Note: the PDK is modified. The flow below ran on ASAP7 with modified .lib files, in which the cells' delays, pin capacitances and power were randomly rescaled. The results are therefore not those of the original ASAP7. The other PDK files (.lef, .gds, wire RC) are unchanged.

<file path="config.mk">
export PLATFORM = asap7
export DESIGN_NAME = core_sequencer_flat
export DESIGN_NICKNAME = d
export VERILOG_FILES = /design/src/rtl/core_sequencer_if.sv /design/src/rtl/core_sequencer.sv /design/src/flat_wrapper.sv
export SDC_FILE = /design/constraint.sdc
export NUM_CORES = 1
export LEC_CHECK = 0
export BC_NLDM_LIB_FILES = /design/modified/asap7sc7p5t_AO_RVT_FF_nldm_211120.lib /design/modified/asap7sc7p5t_INVBUF_RVT_FF_nldm_220122.lib /design/modified/asap7sc7p5t_OA_RVT_FF_nldm_211120.lib /design/modified/asap7sc7p5t_SIMPLE_RVT_FF_nldm_211120.lib /design/modified/asap7sc7p5t_SEQ_RVT_FF_nldm_220123.lib
export BUFFER_PORTS_ARGS = -buffer_cell BUFx2_ASAP7_75t_R
export CAP_MARGIN = 20
export CORE_ASPECT_RATIO = 0.5
export CORE_MARGIN = 2.5
export CORE_UTILIZATION = 55
export CORNER = BC
export DETAILED_ROUTE_END_ITERATION = 6
export MAX_ROUTING_LAYER = M5
export PLACE_DENSITY = 0.9
export SLEW_MARGIN = 20
export SYNTH_ARGS = -nofsm -noshare
export SYNTH_HDL_FRONTEND = slang
export SYNTH_SLANG_ARGS = --single-unit
</file>
<file path="constraint.sdc">
# times in ps, capacitances in fF
create_clock -name clock -period 505 [get_ports clock]
set_input_delay 0 -clock clock [delete_from_list [all_inputs] [get_ports clock]]
set_output_delay 0 -clock clock [all_outputs]
set_load 5 [all_outputs]
</file>
<file path="src/rtl/core_sequencer_if.sv">
// core_sequencer_if
// Shared memory port between the core sequencer (master) and the memory (slave).
//
// Handshake: the master raises mem_req together with mem_we and mem_instr and
// holds all three stable until a cycle in which it samples mem_ready=1; that
// cycle completes the access. mem_ready is ignored whenever mem_req=0. A
// request is only ever withdrawn by reset or by the master's bus timeout.
//
// Signals:
//   mem_req    master->slave  access request
//   mem_we     master->slave  store strobe, only high together with mem_req
//   mem_instr  master->slave  address mux: 1 = pc (fetch), 0 = load/store address
//   mem_ready  slave->master  access acknowledge
interface core_sequencer_if;
  logic mem_req;
  logic mem_we;
  logic mem_instr;
  logic mem_ready;

  modport master (
    output mem_req,
    output mem_we,
    output mem_instr,
    input  mem_ready
  );

  modport slave (
    input  mem_req,
    input  mem_we,
    input  mem_instr,
    output mem_ready
  );
endinterface

</file>
<file path="src/rtl/core_sequencer.sv">
// core_sequencer
// Multi-cycle control FSM for the RV32I core. Steps every instruction through
// FETCH -> DECODE -> EXEC -> (MEM) -> (WB) over one shared memory port and
// drives the enables/selects of the pc register, instruction register,
// register file and data memory.
//
// Parameters:
//   MEM_TIMEOUT  wait cycles tolerated on mem_ready before a bus fault (1..255)
//   CNT_W        width of the retired-instruction counter
//
// Ports:
//   clock, reset_n   clock (rising edge), asynchronous active-low reset
//   mem              memory port (master side): mem_req/mem_we/mem_instr/mem_ready
//   opcode, funct3   fields of the latched instruction, valid from DECODE onward
//   branch_taken     ALU branch compare result, valid in EXEC
//   ir_en            instruction register load pulse
//   pc_en, pc_sel    pc update pulse; 00 pc+4, 01 pc+imm, 10 (rs1+imm)&~1
//   reg_w_en, wb_sel register write pulse; 00 ALU, 01 memory, 10 pc+4
//   halt, fault      sticky stop flag; 00 none/ECALL-EBREAK, 01 illegal, 10 bus timeout
//   state            current FSM state, for debug
//   instret          retired-instruction count (wraps)
module core_sequencer #(
  parameter int unsigned MEM_TIMEOUT = 15,
  parameter int unsigned CNT_W       = 32
) (
  input  logic             clock,
  input  logic             reset_n,
  core_sequencer_if.master mem,
  input  logic [6:0]       opcode,
  input  logic [2:0]       funct3,
  input  logic             branch_taken,
  output logic             ir_en,
  output logic             pc_en,
  output logic [1:0]       pc_sel,
  output logic             reg_w_en,
  output logic [1:0]       wb_sel,
  output logic             halt,
  output logic [1:0]       fault,
  output logic [2:0]       state,
  output logic [CNT_W-1:0] instret
);

  // FSM states
  localparam logic [2:0] S_FETCH  = 3'd0;
  localparam logic [2:0] S_DECODE = 3'd1;
  localparam logic [2:0] S_EXEC   = 3'd2;
  localparam logic [2:0] S_MEM    = 3'd3;
  localparam logic [2:0] S_WB     = 3'd4;
  localparam logic [2:0] S_HALT   = 3'd5;

  // Instruction classes held in the class register
  localparam logic [2:0] C_ALU    = 3'd0;
  localparam logic [2:0] C_LOAD   = 3'd1;
  localparam logic [2:0] C_STORE  = 3'd2;
  localparam logic [2:0] C_BRANCH = 3'd3;
  localparam logic [2:0] C_JAL    = 3'd4;
  localparam logic [2:0] C_JALR   = 3'd5;
  localparam logic [2:0] C_FENCE  = 3'd6;
  localparam logic [2:0] C_SYSTEM = 3'd7;

  localparam logic [1:0] F_NONE    = 2'b00;
  localparam logic [1:0] F_ILLEGAL = 2'b01;
  localparam logic [1:0] F_BUS     = 2'b10;

  localparam logic [1:0] PC_PLUS4 = 2'b00;
  localparam logic [1:0] PC_REL   = 2'b01;
  localparam logic [1:0] PC_JALR  = 2'b10;

  localparam logic [1:0] WB_ALU = 2'b00;
  localparam logic [1:0] WB_MEM = 2'b01;
  localparam logic [1:0] WB_PC4 = 2'b10;

  localparam logic [7:0] WAIT_LIMIT = 8'(MEM_TIMEOUT);

  logic [2:0]       state_q, state_d;
  logic [2:0]       class_q, class_d;
  logic [1:0]       fault_q, fault_d;
  logic [7:0]       wait_q;
  logic [CNT_W-1:0] instret_q;
  logic             retire;
  logic             req_c, we_c, instr_c;
  logic [2:0]       dec_class;
  logic             dec_illegal;
  logic             wait_expired;
  logic             waiting;

  // Instruction classification of the latched opcode/funct3.
  always_comb begin
    dec_class   = C_ALU;
    dec_illegal = 1'b0;
    case (opcode)
      7'b0110011, 7'b0010011, 7'b0110111, 7'b0010111: dec_class = C_ALU;
      7'b0000011: begin
        dec_class   = C_LOAD;
        dec_illegal = (funct3 == 3'b011) || (funct3 == 3'b110) || (funct3 == 3'b111);
      end
      7'b0100011: begin
        dec_class   = C_STORE;
        dec_illegal = (funct3 > 3'b010);
      end
      7'b1100011: begin
        dec_class   = C_BRANCH;
        dec_illegal = (funct3 == 3'b010) || (funct3 == 3'b011);
      end
      7'b1101111: dec_class = C_JAL;
      7'b1100111: dec_class = C_JALR;
      7'b0001111: dec_class = C_FENCE;
      7'b1110011: dec_class = C_SYSTEM;
      default:    dec_illegal = 1'b1;
    endcase
  end

  // A wait cycle is any FETCH/MEM cycle without an acknowledge. The limit is
  // checked against the count of wait cycles already spent, so the fault fires
  // on request cycle MEM_TIMEOUT+1; an acknowledge in that cycle still wins.
  assign waiting      = ((state_q == S_FETCH) || (state_q == S_MEM)) && !mem.mem_ready;
  assign wait_expired = (wait_q == WAIT_LIMIT);

  always_comb begin
    state_d  = state_q;
    class_d  = class_q;
    fault_d  = fault_q;
    retire   = 1'b0;
    req_c    = 1'b0;
    we_c     = 1'b0;
    instr_c  = 1'b0;
    ir_en    = 1'b0;
    pc_en    = 1'b0;
    pc_sel   = PC_PLUS4;
    reg_w_en = 1'b0;
    wb_sel   = WB_ALU;
    case (state_q)
      S_FETCH: begin
        req_c   = 1'b1;
        instr_c = 1'b1;
        if (mem.mem_ready) begin
          ir_en   = 1'b1;
          state_d = S_DECODE;
        end else if (wait_expired) begin
          state_d = S_HALT;
          fault_d = F_BUS;
        end
      end
      S_DECODE: begin
        class_d = dec_class;
        if (dec_illegal) begin
          state_d = S_HALT;
          fault_d = F_ILLEGAL;
        end else if (dec_class == C_SYSTEM) begin
          state_d = S_HALT;
          fault_d = F_NONE;
        end else begin
          state_d = S_EXEC;
        end
      end
      S_EXEC: begin
        case (class_q)
          C_ALU, C_JAL, C_JALR: state_d = S_WB;
          C_LOAD, C_STORE:      state_d = S_MEM;
          C_BRANCH: begin
            pc_en   = 1'b1;
            pc_sel  = branch_taken ? PC_REL : PC_PLUS4;
            retire  = 1'b1;
            state_d = S_FETCH;
          end
          C_FENCE: begin
            pc_en   = 1'b1;
            retire  = 1'b1;
            state_d = S_FETCH;
          end
          // SYSTEM never reaches EXEC; treat a corrupted class as illegal.
          default: begin
            state_d = S_HALT;
            fault_d = F_ILLEGAL;
          end
        endcase
      end
      S_MEM: begin
        req_c = 1'b1;
        we_c  = (class_q == C_STORE);
        if (mem.mem_ready) begin
          if (class_q == C_STORE) begin
            pc_en   = 1'b1;
            retire  = 1'b1;
            state_d = S_FETCH;
          end else begin
            state_d = S_WB;
          end
        end else if (wait_expired) begin
          state_d = S_HALT;
          fault_d = F_BUS;
        end
      end
      S_WB: begin
        reg_w_en = 1'b1;
        pc_en    = 1'b1;
        if (class_q == C_LOAD) begin
          wb_sel = WB_MEM;
        end else if ((class_q == C_JAL) || (class_q == C_JALR)) begin
          wb_sel = WB_PC4;
        end
        if (class_q == C_JAL) begin
          pc_sel = PC_REL;
        end else if (class_q == C_JALR) begin
          pc_sel = PC_JALR;
        end
        retire  = 1'b1;
        state_d = S_FETCH;
      end
      S_HALT: begin
        state_d = S_HALT;
      end
      // Unused encodings 6 and 7.
      default: begin
        state_d = S_HALT;
        fault_d = F_ILLEGAL;
      end
    endcase
  end

  always_ff @(posedge clock or negedge reset_n) begin
    if (!reset_n) begin
      state_q   <= S_FETCH;
      class_q   <= C_ALU;
      fault_q   <= F_NONE;
      wait_q    <= 8'd0;
      instret_q <= '0;
    end else begin
      state_q <= state_d;
      class_q <= class_d;
      fault_q <= fault_d;
      if (state_d != state_q) begin
        wait_q <= 8'd0;
      end else if (waiting) begin
        wait_q <= wait_q + 8'd1;
      end
      if (retire) begin
        instret_q <= instret_q + CNT_W'(1);
      end
    end
  end

  // Gating with reset_n drops an in-flight request the moment reset asserts.
  assign mem.mem_req   = req_c & reset_n;
  assign mem.mem_we    = we_c & reset_n;
  assign mem.mem_instr = instr_c;

  assign halt    = (state_q == S_HALT);
  assign fault   = fault_q;
  assign state   = state_q;
  assign instret = instret_q;

endmodule

</file>
<file path="src/flat_wrapper.sv">
// flat-port wrapper written by rule: the top's interface ports become plain ports
module core_sequencer_flat 
#(
  parameter int unsigned MEM_TIMEOUT = 15,
  parameter int unsigned CNT_W       = 32
)
  (clock, reset_n, opcode, funct3, branch_taken, ir_en, pc_en, pc_sel, reg_w_en, wb_sel, halt, fault, state, instret, mem_mem_req, mem_mem_we, mem_mem_instr, mem_mem_ready);
  core_sequencer_if mem_i ();
  input  logic clock;
  input  logic reset_n;
  input  logic [6:0] opcode;
  input  logic [2:0] funct3;
  input  logic branch_taken;
  output logic ir_en;
  output logic pc_en;
  output logic [1:0] pc_sel;
  output logic reg_w_en;
  output logic [1:0] wb_sel;
  output logic halt;
  output logic [1:0] fault;
  output logic [2:0] state;
  output logic [CNT_W-1:0] instret;
  output wire logic [$bits(mem_i.mem_req)-1:0] mem_mem_req;
  output wire logic [$bits(mem_i.mem_we)-1:0] mem_mem_we;
  output wire logic [$bits(mem_i.mem_instr)-1:0] mem_mem_instr;
  input wire logic [$bits(mem_i.mem_ready)-1:0] mem_mem_ready;
  assign mem_mem_req = mem_i.mem_req;
  assign mem_mem_we = mem_i.mem_we;
  assign mem_mem_instr = mem_i.mem_instr;
  assign mem_i.mem_ready = mem_mem_ready;
  core_sequencer #(.MEM_TIMEOUT(MEM_TIMEOUT), .CNT_W(CNT_W)) u_core (.clock(clock), .reset_n(reset_n), .mem(mem_i), .opcode(opcode), .funct3(funct3), .branch_taken(branch_taken), .ir_en(ir_en), .pc_en(pc_en), .pc_sel(pc_sel), .reg_w_en(reg_w_en), .wb_sel(wb_sel), .halt(halt), .fault(fault), .state(state), .instret(instret));
endmodule
</file>
<file path="asap7_excerpts/config.mk">
# From asap7/config.mk (excerpt)
# The design's config.mk overrides what is set with ?=.
export DONT_USE_CELLS          = *x1p*_ASAP7* *xp*_ASAP7*
export DONT_USE_CELLS          += SDF* ICG*
export IO_PLACER_H             ?= M4
export IO_PLACER_V             ?= M5
export PLACE_DENSITY ?= 0.60
export MIN_ROUTING_LAYER       ?= M2
export MIN_CLK_ROUTING_LAYER   ?= M4
export MAX_ROUTING_LAYER       ?= M7
</file>
<file path="asap7_excerpts/tech.lef">
# From asap7/lef/asap7_tech_1x_201209.lef (excerpt)
LAYER M1
  TYPE ROUTING ;
  DIRECTION VERTICAL ;
  PITCH 0.036 ;
  WIDTH 0.018 ;
END M1
LAYER M2
  TYPE ROUTING ;
  DIRECTION HORIZONTAL ;
  WIDTH 0.018 ;
  PITCH 0.045 0.036 ;
END M2
LAYER M3
  TYPE ROUTING ;
  DIRECTION VERTICAL ;
  PITCH 0.036 ;
  WIDTH 0.018 ;
END M3
LAYER M4
  TYPE ROUTING ;
  DIRECTION HORIZONTAL ;
  PITCH 0.048 ;
  WIDTH 0.024 ;
END M4
LAYER M5
  TYPE ROUTING ;
  DIRECTION VERTICAL ;
  PITCH 0.048 ;
  WIDTH 0.024 ;
END M5
LAYER M6
  TYPE ROUTING ;
  DIRECTION HORIZONTAL ;
  PITCH 0.064 ;
  WIDTH 0.032 ;
END M6
LAYER M7
  TYPE ROUTING ;
  DIRECTION VERTICAL ;
  PITCH 0.064 ;
  WIDTH 0.032 ;
  TYPE ROUTING ;
  DIRECTION VERTICAL ;
END M7
# From asap7/lef/asap7sc7p5t_28_R_1x_220121a.lef (excerpt)
SITE asap7sc7p5t
  CLASS CORE ;
  SIZE 0.054 BY 0.270 ;
END asap7sc7p5t
</file>
<file path="asap7_excerpts/setRC.tcl">
# From asap7/setRC.tcl (excerpt)
# kohm/um and fF/um, for estimates until the routed wires are extracted.
set_layer_rc -layer M2 -resistance 4.62311E-02 -capacitance 1.84542E-01
set_layer_rc -layer M3 -resistance 3.63251E-02 -capacitance 1.53955E-01
set_layer_rc -layer M4 -resistance 2.03083E-02 -capacitance 1.89434E-01
set_layer_rc -layer M5 -resistance 1.93005E-02 -capacitance 1.71593E-01
set_layer_rc -layer M6 -resistance 1.18619E-02 -capacitance 1.76146E-01
set_layer_rc -layer M7 -resistance 1.25311E-02 -capacitance 1.47030E-01
set_wire_rc -signal -resistance 3.23151E-02 -capacitance 1.73323E-01
set_wire_rc -clock -resistance 5.13971E-02 -capacitance 1.44549E-01
</file>
<file path="asap7_excerpts/modified/cells.lib">
/* Modified .lib (not the original ASAP7 values) */
/* An excerpt, not the whole library; the values are the modified ones that the flow read. It holds,
   for a selection of cell families, the type with the most instances after synthesis of run 1. It
   also covers part of the worst setup path after synthesis of run 1. Delay tables are given for
   some arcs of that path, cut to the rows and columns near its slews and loads. Of an arc's
   conditions, only those that set its delay on the path are kept. The other tables are samples, cut
   to their first index points. Units and nominal conditions, the same in each file, are given once.
   Everything else is left out. */
/* /design/modified/asap7sc7p5t_AO_RVT_FF_nldm_211120.lib (modified) */
library (asap7sc7p5t_AO_RVT_FF_nldm_211120) {
  delay_model : table_lookup;
  capacitive_load_unit (1,ff);
  leakage_power_unit : "1pW";
  time_unit : "1ps";
  voltage_unit : "1V";
  nom_voltage : 0.77;
  lu_table_template (delay_template_7x7_x1) {
    variable_1 : input_net_transition;
    variable_2 : total_output_net_capacitance;
  }
  cell (AO21x1_ASAP7_75t_R) {
    area : 0.08748;
    leakage_power () {
      value : 58.2307;
    }
    pin (Y) {
      direction : output;
      function : "(A1 * A2) + (B)";
      max_capacitance : 46.08;
      timing () {
        related_pin : "A2";
        timing_sense : positive_unate;
        timing_type : combinational;
        cell_fall (delay_template_7x7_x1) {
          index_1 ("20, 40");
          index_2 ("0.72, 1.44, 2.88");
          values ( \
            "18.8902, 21.2582, 25.356", \
            "22.8639, 25.2999, 29.4391" \
          );
        }
      }
    }
    pin (A1) {
      direction : input;
      capacitance : 0.545607;
    }
    pin (A2) {
      direction : input;
      capacitance : 0.558072;
    }
    pin (B) {
      direction : input;
      capacitance : 0.558327;
    }
  }
}
/* /design/modified/asap7sc7p5t_INVBUF_RVT_FF_nldm_220122.lib (modified) */
library (asap7sc7p5t_INVBUF_RVT_FF_nldm_211120) {
  lu_table_template (delay_template_7x7_x1) {
    variable_1 : input_net_transition;
    variable_2 : total_output_net_capacitance;
  }
  power_lut_template (power_template_7x7_x1) {
    variable_1 : input_transition_time;
    variable_2 : total_output_net_capacitance;
  }
  cell (BUFx12f_ASAP7_75t_R) {
    area : 0.26244;
    pin (Y) {
      direction : output;
      function : "A";
      max_capacitance : 368.64;
      timing () {
        related_pin : "A";
        timing_sense : positive_unate;
        timing_type : combinational;
        cell_fall (delay_template_7x7_x1) {
          index_1 ("10, 20, 40");
          index_2 ("5.76, 11.52");
          values ( \
            "24.2459, 27.3053", \
            "29.5132, 32.5962", \
            "37.1425, 40.3835" \
          );
        }
      }
    }
    pin (A) {
      direction : input;
      capacitance : 1.82122;
    }
  }
  cell (BUFx2_ASAP7_75t_R) {
    area : 0.0729;
    leakage_power () {
      value : 83.4995;
    }
    pin (Y) {
      direction : output;
      function : "A";
      max_capacitance : 92.16;
    }
    pin (A) {
      direction : input;
      capacitance : 0.403929;
    }
  }
  cell (INVx1_ASAP7_75t_R) {
    area : 0.04374;
    leakage_power () {
      value : 31.9639;
    }
    pin (Y) {
      direction : output;
      function : "!A";
      max_capacitance : 46.08;
      timing () {
        related_pin : "A";
        timing_sense : negative_unate;
        timing_type : combinational;
        cell_rise (delay_template_7x7_x1) {
          index_1 ("5, 10");
          index_2 ("0.72, 1.44");
          values ( \
            "7.77357, 10.7294", \
            "9.98574, 13.2463" \
          );
        }
      }
      internal_power () {
        related_pin : "A";
        rise_power (power_template_7x7_x1) {
          index_1 ("5, 10");
          index_2 ("0.72, 1.44");
          values ( \
            "0.21856, 0.225096", \
            "0.210435, 0.214369" \
          );
        }
      }
    }
    pin (A) {
      direction : input;
      capacitance : 0.540136;
    }
  }
}
/* /design/modified/asap7sc7p5t_OA_RVT_FF_nldm_211120.lib (modified) */
library (asap7sc7p5t_OA_RVT_FF_nldm_211120) {
  lu_table_template (delay_template_7x7_x1) {
    variable_1 : input_net_transition;
    variable_2 : total_output_net_capacitance;
  }
  cell (OA21x2_ASAP7_75t_R) {
    area : 0.10206;
    leakage_power () {
      value : 151.543;
    }
    pin (Y) {
      direction : output;
      function : "(A1 * B) + (A2 * B)";
      max_capacitance : 92.16;
    }
    pin (A1) {
      direction : input;
      capacitance : 0.531787;
    }
    pin (A2) {
      direction : input;
      capacitance : 0.557701;
    }
    pin (B) {
      direction : input;
      capacitance : 0.547236;
    }
  }
  cell (OA31x2_ASAP7_75t_R) {
    area : 0.2187;
    pin (Y) {
      direction : output;
      function : "(A1 * B1) + (A2 * B1) + (A3 * B1)";
      max_capacitance : 92.16;
      timing () {
        related_pin : "B1";
        timing_sense : positive_unate;
        timing_type : combinational;
        when : "(A1 * !A2 * !A3)";
        cell_fall (delay_template_7x7_x1) {
          index_1 ("10, 20");
          index_2 ("1.44, 2.88");
          values ( \
            "40.609, 46.4867", \
            "47.2032, 53.0582" \
          );
        }
      }
    }
    pin (A1) {
      direction : input;
      capacitance : 0.840099;
    }
    pin (A2) {
      direction : input;
      capacitance : 0.843803;
    }
    pin (A3) {
      direction : input;
      capacitance : 0.996473;
    }
    pin (B1) {
      direction : input;
      capacitance : 0.478301;
    }
  }
}
/* /design/modified/asap7sc7p5t_SIMPLE_RVT_FF_nldm_211120.lib (modified) */
library (asap7sc7p5t_SIMPLE_RVT_FF_nldm_250407) {
  lu_table_template (delay_template_7x7) {
    variable_1 : input_net_transition;
    variable_2 : total_output_net_capacitance;
  }
  power_lut_template (power_template_7x7) {
    variable_1 : input_transition_time;
    variable_2 : total_output_net_capacitance;
  }
  cell (AND2x2_ASAP7_75t_R) {
    area : 0.08748;
    cell_leakage_power : 63.9726;
    leakage_power () {
      value : 63.9726;
    }
    pin (Y) {
      direction : output;
      function : "(A * B)";
      max_capacitance : 92.16;
      timing () {
        related_pin : "A";
        timing_sense : positive_unate;
        timing_type : combinational;
        cell_rise (delay_template_7x7) {
          index_1 ("5, 10, 20");
          index_2 ("1.44, 2.88, 5.76");
          values ( \
            "17.4452, 20.4323, 25.5851", \
            "18.6096, 21.5939, 26.7399", \
            "20.6877, 23.6878, 28.8491" \
          );
        }
      }
    }
    pin (A) {
      direction : input;
      capacitance : 0.559872;
    }
    pin (B) {
      direction : input;
      capacitance : 0.571241;
    }
  }
  cell (NAND2x1_ASAP7_75t_R) {
    area : 0.08748;
    cell_leakage_power : 97.1203;
    leakage_power () {
      value : 97.1203;
    }
    pin (Y) {
      direction : output;
      function : "(!A) + (!B)";
      max_capacitance : 46.08;
      timing () {
        related_pin : "A";
        timing_sense : negative_unate;
        timing_type : combinational;
        cell_rise (delay_template_7x7) {
          index_1 ("5, 10");
          index_2 ("0.72, 1.44, 2.88");
          values ( \
            "15.5099, 19.5144, 27.2986", \
            "18.788, 22.8164, 30.6536" \
          );
        }
      }
    }
    pin (A) {
      direction : input;
      capacitance : 0.927923;
    }
    pin (B) {
      direction : input;
      capacitance : 0.929273;
    }
  }
  cell (NOR2x1_ASAP7_75t_R) {
    area : 0.08748;
    cell_leakage_power : 37.157;
    leakage_power () {
      value : 37.157;
    }
    pin (Y) {
      direction : output;
      function : "(!A * !B)";
      max_capacitance : 46.08;
      timing () {
        related_pin : "A";
        timing_sense : negative_unate;
        timing_type : combinational;
        cell_rise (delay_template_7x7) {
          index_1 ("5, 10");
          index_2 ("0.72, 1.44");
          values ( \
            "7.20765, 9.21438", \
            "8.5023, 10.5731" \
          );
        }
      }
    }
    pin (A) {
      direction : input;
      capacitance : 1.13302;
    }
    pin (B) {
      direction : input;
      capacitance : 1.14836;
    }
  }
  cell (OR3x1_ASAP7_75t_R) {
    area : 0.08748;
    cell_leakage_power : 63.3418;
    leakage_power () {
      value : 63.3418;
    }
    pin (Y) {
      direction : output;
      function : "(A) + (B) + (C)";
      max_capacitance : 46.08;
    }
    pin (A) {
      direction : input;
      capacitance : 0.575252;
    }
    pin (B) {
      direction : input;
      capacitance : 0.539605;
    }
    pin (C) {
      direction : input;
      capacitance : 0.568716;
    }
  }
  cell (OR5x1_ASAP7_75t_R) {
    area : 0.11664;
    pin (Y) {
      direction : output;
      function : "(A) + (B) + (C) + (D) + (E)";
      max_capacitance : 46.08;
      timing () {
        related_pin : "E";
        timing_sense : positive_unate;
        timing_type : combinational;
        cell_fall (delay_template_7x7) {
          index_1 ("10, 20");
          index_2 ("0.72, 1.44");
          values ( \
            "48.8393, 53.6218", \
            "51.0354, 55.8217" \
          );
        }
      }
    }
    pin (A) {
      direction : input;
      capacitance : 0.499259;
    }
    pin (B) {
      direction : input;
      capacitance : 0.459781;
    }
    pin (C) {
      direction : input;
      capacitance : 0.458017;
    }
    pin (D) {
      direction : input;
      capacitance : 0.458374;
    }
    pin (E) {
      direction : input;
      capacitance : 0.494251;
    }
  }
  cell (TIEHIx1_ASAP7_75t_R) {
    area : 0.04374;
    cell_leakage_power : 0.735119;
    leakage_power () {
      value : 0.735119;
    }
    pin (H) {
      direction : output;
      function : "1";
    }
  }
  cell (XNOR2x1_ASAP7_75t_R) {
    area : 0.17496;
    pin (Y) {
      direction : output;
      function : "(A * B) + (!A * !B)";
      max_capacitance : 46.08;
      timing () {
        related_pin : "B";
        timing_sense : non_unate;
        timing_type : combinational;
        cell_rise (delay_template_7x7) {
          index_1 ("10, 20, 40");
          index_2 ("0.72, 1.44");
          values ( \
            "17.308, 21.1457", \
            "20.8606, 25.3405", \
            "26.1627, 31.529" \
          );
        }
      }
    }
    pin (A) {
      direction : input;
      capacitance : 1.3786;
    }
    pin (B) {
      direction : input;
      capacitance : 1.39338;
    }
  }
  cell (XNOR2x2_ASAP7_75t_R) {
    area : 0.16038;
    cell_leakage_power : 101.881;
    leakage_power () {
      value : 101.881;
    }
    pin (Y) {
      direction : output;
      function : "(A * B) + (!A * !B)";
      max_capacitance : 92.16;
      internal_power () {
        related_pin : "B";
        rise_power (power_template_7x7) {
          index_1 ("5, 10, 20");
          index_2 ("1.44, 2.88, 5.76");
          values ( \
            "2.1397, 2.17347, 2.20213", \
            "2.11926, 2.15101, 2.18142", \
            "2.10687, 2.13925, 2.16995" \
          );
        }
      }
    }
    pin (A) {
      direction : input;
      capacitance : 0.887437;
    }
    pin (B) {
      direction : input;
      capacitance : 0.831759;
    }
  }
}
/* /design/modified/asap7sc7p5t_SEQ_RVT_FF_nldm_220123.lib (modified) */
library (asap7sc7p5t_SEQ_RVT_FF_nldm_220123) {
  lu_table_template (delay_template_7x7) {
    variable_1 : input_net_transition;
    variable_2 : total_output_net_capacitance;
  }
  power_lut_template (passive_power_template_7x1) {
    variable_1 : input_transition_time;
  }
  cell (DFFASRHQNx1_ASAP7_75t_R) {
    area : 0.37908;
    leakage_power () {
      value : 215.458;
    }
    pin (QN) {
      direction : output;
      function : "IQN";
      max_capacitance : 46.08;
      timing () {
        related_pin : "CLK";
        timing_sense : non_unate;
        timing_type : rising_edge;
        cell_fall (delay_template_7x7) {
          index_1 ("5, 10");
          index_2 ("1.44, 2.88, 5.76");
          values ( \
            "67.9404, 78.5511, 94.735", \
            "70.5229, 81.1348, 97.3138" \
          );
        }
      }
    }
    pin (CLK) {
      direction : input;
      capacitance : 0.488057;
      internal_power () {
        when : "(!D * !RESETN * !SETN * !QN)";
        rise_power (passive_power_template_7x1) {
          index_1 ("5, 10, 20");
          values ( \
            "0.36126, 0.356033, 0.35097" \
          );
        }
      }
    }
    pin (D) {
      direction : input;
      capacitance : 0.604726;
    }
    pin (RESETN) {
      direction : input;
      capacitance : 0.778822;
    }
    pin (SETN) {
      direction : input;
      capacitance : 1.12953;
    }
    ff (IQN,IQNN) {
      clear : "!SETN";
      clocked_on : "CLK";
      next_state : "!D";
      preset : "!RESETN";
    }
  }
}
</file>
(results with the modified .lib)
# Use of the excerpt's cells after synthesis of run 1
synth_cell_usage:
  columns: ["lib_cell", "count", "total_area_um2"]
  rows:
  - ["INVx1", 49, 2.143]
  - ["DFFASRHQNx1", 48, 18.196]
  - ["OR3x1", 22, 1.925]
  - ["XNOR2x2", 17, 2.726]
  - ["AO21x1", 15, 1.312]
  - ["XNOR2x1", 14, 2.449]
  - ["AND2x2", 13, 1.137]
  - ["NAND2x1", 11, 0.962]
  - ["OR5x1", 9, 1.050]
  - ["NOR2x1", 9, 0.787]
  - ["OA21x2", 7, 0.714]
  - ["BUFx2", 5, 0.364]
  - ["BUFx12f", 2, 0.525]
  - ["OA31x2", 1, 0.219]
  - ["TIEHIx1", 1, 0.044]
  - ["types not in the excerpt (21)", 77, 8.573]
  - ["all cells", 300, 43.128]

# Cell delays on the worst setup path before layout of run 1
# No wires, ideal clock.
synth_launch:
  path_kind: "register to register"
  launch_clock_arrival_ps: 0.0
synth_arcs:
  columns: ["lib_cell", "pins", "edge_in_out", "input_transition_ps", "output_load_fF", "cell_delay_ps", "out_arrival_ps"]
  rows:
  - ["DFFASRHQNx1", "CLK->QN", "rise->fall", 0.0, 1.82, 68.1, 68.1]
  - ["BUFx12f", "A->Y", "fall->fall", 35.4, 7.94, 36.6, 104.8]
  - ["XNOR2x1", "A->Y", "fall->fall", 15.0, 0.49, 30.7, 135.4]
  - ["OR5x1", "E->Y", "fall->fall", 18.0, 0.47, 49.0, 184.4]
  - ["OA31x2", "B1->Y", "fall->fall", 15.6, 2.05, 46.8, 231.2]
  - ["AO21x1", "A2->Y", "fall->fall", 22.2, 0.93, 20.0, 251.2]
  - ["BUFx6f", "A->Y", "fall->fall", 9.6, 6.43, 26.6, 277.7]
  - ["BUFx12f", "A->Y", "fall->fall", 15.5, 5.25, 26.9, 304.6]
  - ["OR5x1", "C->Y", "fall->fall", 11.3, 1.39, 51.2, 355.8]
  - ["XNOR2x1", "B->Y", "fall->rise", 23.4, 0.60, 21.0, 376.8]
synth_capture:
  arrival_ps: 376.8
  required_time_ps: 472.2
  path_slack_ps: 95.4

(results with the modified .lib)
==> run metrics, run 1 <==
status complete, no violations; slew margin rel. 58.0%; Post-Place Cell Area 49.9 um2; initial core utilization 58.2%; commonest non-fill, non-tap cell in the layout BUFx2; Final Max Tran Viols 0; first-pass GRT wire length 1410 um; max_cap viols 0; Yosys cell types 36; Num Clock Sinks 48; Hold Path Origin opcode[5]; Fmax 2.32 GHz; Worst VDD drop 0.00252 V; Final Critical Period 432 ps; Synth Cell Area 43.1 um2; vias 3117; M4 usage 2.65%; Sequential Area 18.2 um2; CTS Buffer Depth 2; Post-DP HPWL 679 um; Clock Skew 4.98 ps; fin area 52.1 um2; crit share post-route 85.5%; setup TNS 0 ps; io pins 62; Clock Root Buffer BUFx4; Clock Latency Late Sink 77 ps; Final setup viols 0; layout cell share with drive strength beyond 1 35.4%; Final Hold Vio Count 0; synth warn 1; CP required 561 ps; antenna viol nets, final 0; worst min-delay path class input port to flip-flop; CP Class flip-flop to flip-flop; r2r startpoint u_core.class_q[0]$_DFFE_PN0P_; maximum fanout along the worst path 27; CP startpoint kind flip-flop; H-Tree Depth 2; Reg-to-Reg End u_core.instret[16]$_DFFE_PN0P_; die area 197 um2; grt peak-use layer M3; core area 74.1 um2; CTS Buf Count 5; Overall Global Routing Usage 6.97%; antenna cells 0; filler instances 366; vias in the first global route 2940; TritonRoute pass-1 iters 4; global route overflow 0; Leak Pwr 0.0289 uW; M3 Track Usage GR 11.4%; Final Util 70.3%; routed vias/inst 6.62; Area growth, synth to finish 20.8%; DR WL/cell 1.83 um; Synth Register Bits 48; area of the multi-input gates 21.0 um2; Die X 17.5 um; Arr. time, crit path 488 ps; Nets 440; row cnt 22; final wirelength 863 um; pin count of the biggest net entering global routing 33; Syn Area/Cell 0.144 um2; reg2reg path depth 7; WHS Endpoint u_core.state[1]$_DFF_PN0_; M2 global-route usage 10.6%; Post-Syn Instances 300; RSZ-0062 raised after global routing false; leading cell types in the layout, fill and taps excluded BUFx2, INVx1, DFFASRHQNx1, TIEHIx1, OR3x1; # DRC 0; ranking of synthesized cells by area DFFASRHQNx1, XNOR2x2, XNOR2x1; pwr dens 4530 nW/um2; gpl congestion 0.594; drt initial violations 87; # port buffers 61; Worst-path clk slew 34 ps; Resized cells post-CTS 0; CTS tree built; slew at the pin closest to its max-slew limit 134 ps; post-synth top area share 42.2%; Reg2Reg Setup Slack 73 ps; Synth area leader DFFASRHQNx1; Fin Hold WS 3.04 ps; CP endpoint kind flip-flop; Die H 11.3 um; sequential area share after synthesis 42.2%; hold path depth 5
-- repair_timing --
| item | CTS | global route |
|---|---|---|
| hold buffers | 17 | 0 |
| setup buffers | 0 | 0 |
| hold endpoints to repair | 24 | 0 |
-- how the worst max path moves through the flow --
stage                                       start                        endpoint  slack (ps)  cells after the start
floorplan           u_core.class_q[2]$_DFFE_PN0P_  u_core.instret[23]$_DFFE_PN0P_          95                      9
global placement    u_core.class_q[0]$_DFFE_PN0P_  u_core.instret[16]$_DFFE_PN0P_          89                      7
detailed placement  u_core.class_q[0]$_DFFE_PN0P_  u_core.instret[16]$_DFFE_PN0P_          82                      7
CTS                 u_core.class_q[0]$_DFFE_PN0P_  u_core.instret[16]$_DFFE_PN0P_          73                      7
global route        u_core.class_q[0]$_DFFE_PN0P_  u_core.instret[16]$_DFFE_PN0P_          58                      7
finish              u_core.class_q[0]$_DFFE_PN0P_  u_core.instret[16]$_DFFE_PN0P_          73                      7
-- per-layer routing --
| metal | wire [um] | up-vias |
|---|---|---|
| M7 | 0 | - |
| M1 | - | 1193 |
| M6 | 0 | 0 |
| M2 | 274 | 1670 |
| M4 | 117 | 41 |
| M3 | 442 | 213 |
| M5 | 29 | 0 |
-- cell families (layout without fill, tap and decap cells) --
family | count (synthesis) | count (layout) | share of synthesized area [%]
AO/OA/AOI/OAI | 37 | 37 | 9.53
XOR/XNOR | 36 | 36 | 13.9
buffers and inverters | 64 | 144 | 9.06
flip-flops | 48 | 48 | 42.2
other | 1 | 48 | 0.101
AND/OR/NAND/NOR | 114 | 114 | 25.3
-- report_power, final --
group          internal (uW)  total [uW]  switching, uW  leakage (uW)
Clock                   56.7         101           44.7      0.000758
Combinational           8.71        20.1           11.3        0.0218
Sequential               114         114          0.556       0.00642
-- state kept, by name, indices dropped and copies added, names as in the netlist --
name and cells:
u_core.state 3, u_core.wait_q 8, u_core.class_q 3, u_core.instret 32, u_core.fault 2
-- layout make-up --
type                            instances  share of cell area (%)
Tie cell                               48                    4.03
Sequential cell                        48                    34.9
Timing Repair Buffer                   85                    12.1
Clock buffer                            7                    1.65
Clock inverter                          1                   0.196
Inverter                               51                    4.34
Tap cell                               44                    2.46
Multi-Input combinational cell        187                    40.3
-- cells in the mapped netlist --
cell / count
NOR3x1: 1
AO21x1: 15
INVx1: 49
AND3x1: 13
AND4x2: 1
BUFx6f: 4
XNOR2x2: 17
AOI22x1: 1
DFFASRHQNx1: 48
AO33x2: 1
AO221x1: 2
NOR2x1: 9
OR2x2: 6
BUFx3: 2
NAND2x1: 11
OR3x2: 1
OR4x1: 17
TIEHIx1: 1
OR5x1: 9
OA21x2: 7
NAND3x1: 1
OR4x2: 2
BUFx2: 5
AOI21x1: 3
AND5x1: 3
XNOR2x1: 14
AND4x1: 5
AOI211x1: 2
AND2x2: 13
XOR2x2: 5
OA211x2: 2
INVx2: 2
BUFx12f: 2
OR3x1: 22
OAI21x1: 3
OA31x2: 1
-- per-stage QoR --
stage                     total power, uW  setup slack [ps]  std cells
after floorplan                       128              95.4        347
after global routing                  241              58.0        471
final                                 236              73.1        471
after detailed placement              136              81.8        446
after global placement                135              89.3        446
after CTS                             236              73.5        471
-- critical path, cell delays in order, from the launching register on --
cell and delay (ps):
DFFASRHQNx1 83, BUFx3 42, INVx1 24, OR3x1 39, OA31x2 42, AO21x1 65, OR5x1 66, XNOR2x2 47
No activity file was read; power rests on OpenSTA's default activity.
==> inputs of run 2 (changes only) <==
- CORE_ASPECT_RATIO: 0.5 -> 1.5
- CORE_MARGIN: 2.5 -> 1
(results with the modified .lib)
==> run 2 against run 1 <==
Net effect:
- sequential share of layout area is 0.39 points lower
- global-route usage is 4.6 points higher
- first-iteration DRC count is 39% lower
- combinational power hardly changed
- sequential cell count stayed put
- core utilization is 0.65 points lower
- design area is 1.1% higher
- routed wire length is 3.5% lower
- clock skew is 1.4 ps higher
- highest routed layer unchanged
- clock-buffer cell count is 1 lower
==> run metrics, run 2 (synthesized netlist as in run 1, its figures left out) <==
M2 Wirelength 264 um; M3 WL 468 um; switching power 54.1 uW; pwr dens 3870 nW/um2; Clock Root Buffer BUFx2; Hold Path Origin opcode[6]; TritonRoute pass-1 iters 3; Seq pwr share 56.5%; r2r startpoint u_core.class_q[0]$_DFFE_PN0P_; Final Hold Vio Count 0; Setup Fix Bufs, Post-CTS 0; drt initial violations 53; Num Clock Sinks 48; Gate power share 9.9%; CTS Buf Count 5; Arr. time, crit path 498 ps; Critical Path Stages 7; leading cell types in the layout, fill and taps excluded BUFx2, INVx1, DFFASRHQNx1, TIEHIx1, OR3x1; worst path bufs/invs 2; Sequential Area 18.2 um2; Worst-path clk slew 51 ps; Leak Pwr 0.0285 uW; vias in the first global route 3138; Int Pwr 150 uW; global route overflow 0; antenna cells 0; Resized cells post-CTS 0; CP endpoint kind flip-flop; status complete, no violations; # DRC 0; Fmax 2.24 GHz; vias 3182; Worst VDD drop 0.00185 V; commonest non-fill, non-tap cell in the layout BUFx2; CP startpoint kind flip-flop; H-Tree Depth 2; core area 75.6 um2; reg2reg path depth 7; max_cap viols 0; RSZ-0062 raised after global routing false; Crit path largest cell delay 89 ps; setup TNS 0 ps; io pins 62; crit share post-route 88.4%; row cnt 39; Final setup viols 0; CP Class flip-flop to flip-flop; Overall Global Routing Usage 11.5%; routed vias/inst 6.31; Die X 9.23 um; hold_buf cts 17; worst min-delay path class input port to flip-flop; Fin Hold WS 7.01 ps; slew at the pin closest to its max-slew limit 174 ps; Reg-to-Reg End u_core.instret[16]$_DFFE_PN0P_; CTS tree built; max FFs per register 32; final wirelength 833 um; antenna viol nets, final 0; layout cell share with drive strength beyond 1 35.2%; Crit-path slowest cell DFFASRHQNx1; area of the multi-input gates 21.0 um2; Clock Skew 6.42 ps; Die H 12.8 um; Post-DP HPWL 624 um; top sig layer M5; M4 wire length 76 um; gpl congestion 0.593; # port buffers 61; Critical Path, Cell by Cell BUFx3 > INVx1 > OR3x1 > OA31x2 > AO21x1 > OR5x1 > XNOR2x2; CP required 556 ps; pin count of the biggest net entering global routing 46; CTS Buffer Depth 2; die area 119 um2; Final Critical Period 447 ps; Nets 440; filler instances 393; initial core utilization 57.0%; Area growth, synth to finish 22.1%; critical path endpoint u_core.instret[16]$_DFFE_PN0P_; slew margin rel. 45.8%; Final Max Tran Viols 0; Sw Share 26.6%; first-pass GRT wire length 1380 um; maximum fanout along the worst path 27; Clock Latency Late Sink 72 ps; Reg2Reg Setup Slack 58 ps; Clk pwr share 33.6%; Top delay family on crit path compound AO/OA/AOI/OAI gates; crit path from u_core.class_q[0]$_DFFE_PN0P_; DR WL/cell 1.65 um
==> run 2: changes by cell type in the layout (fill, tap and decap cells not counted), sizes merged <==
| cell | before | now |
|---|---|---|
| BUF | 92 | 91 |
==> run 2: final cells by class <==
cell class / instances / share of cell area, %
multi-input cells: 187 / 39.8
tie cells: 48 / 3.99
flip-flops and latches: 48 / 34.6
repair buffers: 85 / 12.0
inverters: 51 / 4.29
clock buffers: 6 / 0.914
clock inverters: 1 / 0.138
well taps: 78 / 4.32
==> run 2: power groups by stage <==
stage	Sequential [uW]	Clock, uW	Combinational, uW
after floorplan	118	0	10.6
after global placement	118	0	17.3
after detailed placement	118	0	17.5
after CTS	115	68.6	19.8
after global routing	115	72.8	21.3
final	115	68.4	20.1
==> run 2: worst min-delay path by stage <==
stage,endpoint,slack (ps),cells after the start
floorplan,u_core.class_q[0]$_DFFE_PN0P_,-28,0
global placement,u_core.state[1]$_DFF_PN0_,0.3,1
detailed placement,u_core.state[1]$_DFF_PN0_,0.4,1
CTS,u_core.state[1]$_DFF_PN0_,3,5
global route,u_core.state[1]$_DFF_PN0_,4,5
finish,u_core.state[1]$_DFF_PN0_,7,5
==> run 2: per-layer routing <==
metal,up-vias,GRT usage (%)
M5,0,2.63
M1,1191,-
M6,0,-
M2,1754,17.1
M4,33,2.45
M3,204,20.4
M7,-,-
==> run 2: through the flow <==
stage	setup WS [ps]	total power, uW	util [%]	cells	area (um2)
2_1_floorplan	95.4	128	-	347	45.2
3_3_place_gp	89.7	135	67.3	480	50.9
3_5_place_dp	78.4	136	67.3	480	50.9
4_1_cts	64.4	203	69.6	504	52.7
5_1_grt	51.3	209	69.6	504	52.7
6_report	58.4	204	69.6	504	52.7
==> run 2: worst reg2reg max path: stages (launching register included) <==
cell         delay [ps]
DFFASRHQNx1          89
BUFx3                43
INVx1                26
OR3x1                40
OA31x2               43
AO21x1               65
OR5x1                75
XNOR2x2              47
==> inputs of run 3 (changes only) <==
==> constraint.sdc (replaced) <==
# times in ps, capacitances in fF
create_clock -name clock -period 505 [get_ports clock]
set_input_delay 50.5 -clock clock [delete_from_list [all_inputs] [get_ports clock]]
set_output_delay 50.5 -clock clock [all_outputs]
set_load 5 [all_outputs]
(results with the modified .lib)
==> run 3 against run 2 <==
Net effect:
- power fell by 1.1%
- first-iteration DRC count up 5.7%
- non-clock buffer count is 15 lower
- clock skew is 0.12 ps higher
- hold slack better by 0.18 ps
- critical path depth did not move
- via count shrank 2.8%
- global-route usage decreased by 0.33 points
- register-to-register slack better by 4 ps
- combinational power decreased by 10%
==> run metrics, run 3 (synthesized netlist as in run 1, its figures left out) <==
reg2reg path depth 7; global route overflow 0; Overall Global Routing Usage 11.2%; Post-DP HPWL 624 um; Die H 12.8 um; Nets 425; r2r startpoint u_core.class_q[0]$_DFFE_PN0P_; worst path bufs/invs 2; Fmax 2.26 GHz; drt initial violations 56; M3 WL 451 um; Area growth, synth to finish 19.6%; M4 wire length 75 um; crit path from u_core.class_q[0]$_DFFE_PN0P_; Arr. time, crit path 494 ps; hold_buf cts 2; initial core utilization 57.0%; leading cell types in the layout, fill and taps excluded BUFx2, INVx1, DFFASRHQNx1, TIEHIx1, OR3x1; max_cap viols 0; fin area 51.6 um2; M2 Wirelength 259 um; commonest non-fill, non-tap cell in the layout BUFx2; crit share post-route 87.7%; gpl congestion 0.593; Post-Place Cell Area 50.9 um2; H-Tree Depth 2; Num Clock Sinks 48; Leak Pwr 0.0277 uW; max FFs per register 32; Critical Path, Cell by Cell BUFx3 > INVx1 > OR3x1 > OA31x2 > AO21x1 > OR5x1 > XNOR2x2; CP endpoint kind flip-flop; CTS Buffer Depth 2; Setup Fix Bufs, Post-CTS 0; core area 75.6 um2; Final Critical Period 443 ps; slew at the pin closest to its max-slew limit 162 ps; Final Hold Vio Count 0; CP required 556 ps; Fin Hold WS 7.19 ps; DR WL/cell 1.66 um; pwr dens 3900 nW/um2; Reg2Reg Setup Slack 62 ps; antenna viol nets, final 0; die area 119 um2; Final Max Tran Viols 0; slew margin rel. 49.2%; CTS tree built; routed vias/inst 6.33; vias in the first global route 3052; Worst-path clk slew 51 ps; setup TNS 0 ps; layout cell share with drive strength beyond 1 32.8%; Die X 9.23 um; worst setup margin 62.3 ps; status complete, no violations; Crit-path slowest cell DFFASRHQNx1; antenna cells 0; Resized cells post-CTS 0; io pins 62; Final setup viols 0; row cnt 39; CP startpoint kind flip-flop; filler instances 398; # port buffers 61; Worst VDD drop 0.00184 V; first-pass GRT wire length 1340 um; Clock Skew 6.54 ps; maximum fanout along the worst path 27; # DRC 0; Top delay family on crit path compound AO/OA/AOI/OAI gates; RSZ-0062 raised after global routing false; TritonRoute pass-1 iters 3; DP Worst Slack 78.4 ps; worst min-delay path class input port to asynchronous set/reset pin; Clock Root Buffer BUFx2; top sig layer M5; CTS Buf Count 5; CP Class flip-flop to flip-flop; Clock Latency Late Sink 71 ps; pin count of the biggest net entering global routing 46; Reg-to-Reg End u_core.instret[16]$_DFFE_PN0P_; final wirelength 810 um; vias 3094; Crit path largest cell delay 88 ps
-- run 3: cell types whose count changed in the layout (fill, tap and decap cells not counted), sizes merged --
cell and change:
BUF -15
-- run 3: final cells by class --
class                           instances  area, um2  area share, %
Multi-Input combinational cell        187       21.0           40.7
Tie cell                               48       2.10           4.07
Timing Repair Buffer                   70       5.21           10.1
Sequential cell                        48       18.2           35.3
Tap cell                               78       2.27           4.41
Clock buffer                            6      0.481          0.933
Clock inverter                          1     0.0729          0.141
Inverter                               51       2.26           4.38
-- run 3: worst reg2reg max path, delay by kind of cell, from the launching register on --
kind	cells	stage delay, ps
xor gates and xnor gates	1	47
AOI/OAI and AO/OA	2	108
buffers and inverters	2	68
and+or+nand+nor	2	112
DFF	1	88
-- run 3: stage by stage --
stage	cells	power, uW	utilization (%)
4_1_cts	489	202	68.2
3_5_place_dp	480	136	67.3
6_report	489	201	68.2
3_3_place_gp	480	135	67.3
5_1_grt	489	207	68.2
2_1_floorplan	347	128	-
-- run 3: power by group --
group,leakage (uW),total [uW],internal (uW),switching (uW)
combinational,0.0209,18.1,7.11,11.0
sequential,0.00642,115,114,0.541
clock,0.000351,68.1,26.2,41.9
-- run 3: routing by layer --
metal	track usage [%]	vias to the layer above
M6	-	0
M7	-	-
M1	-	1159
M3	19.6	203
M4	2.38	32
M2	16.9	1700
M5	2.60	0
-- run 3: how the worst max path moves through the flow --
stage	end	slack, ps	cells past startpoint
after detailed placement	u_core.instret[16]$_DFFE_PN0P_	78	7
after floorplan	u_core.instret[23]$_DFFE_PN0P_	95	9
final	u_core.instret[16]$_DFFE_PN0P_	62	7
after global routing	u_core.instret[16]$_DFFE_PN0P_	51	7
after global placement	u_core.instret[16]$_DFFE_PN0P_	90	7
after CTS	u_core.instret[16]$_DFFE_PN0P_	64	7
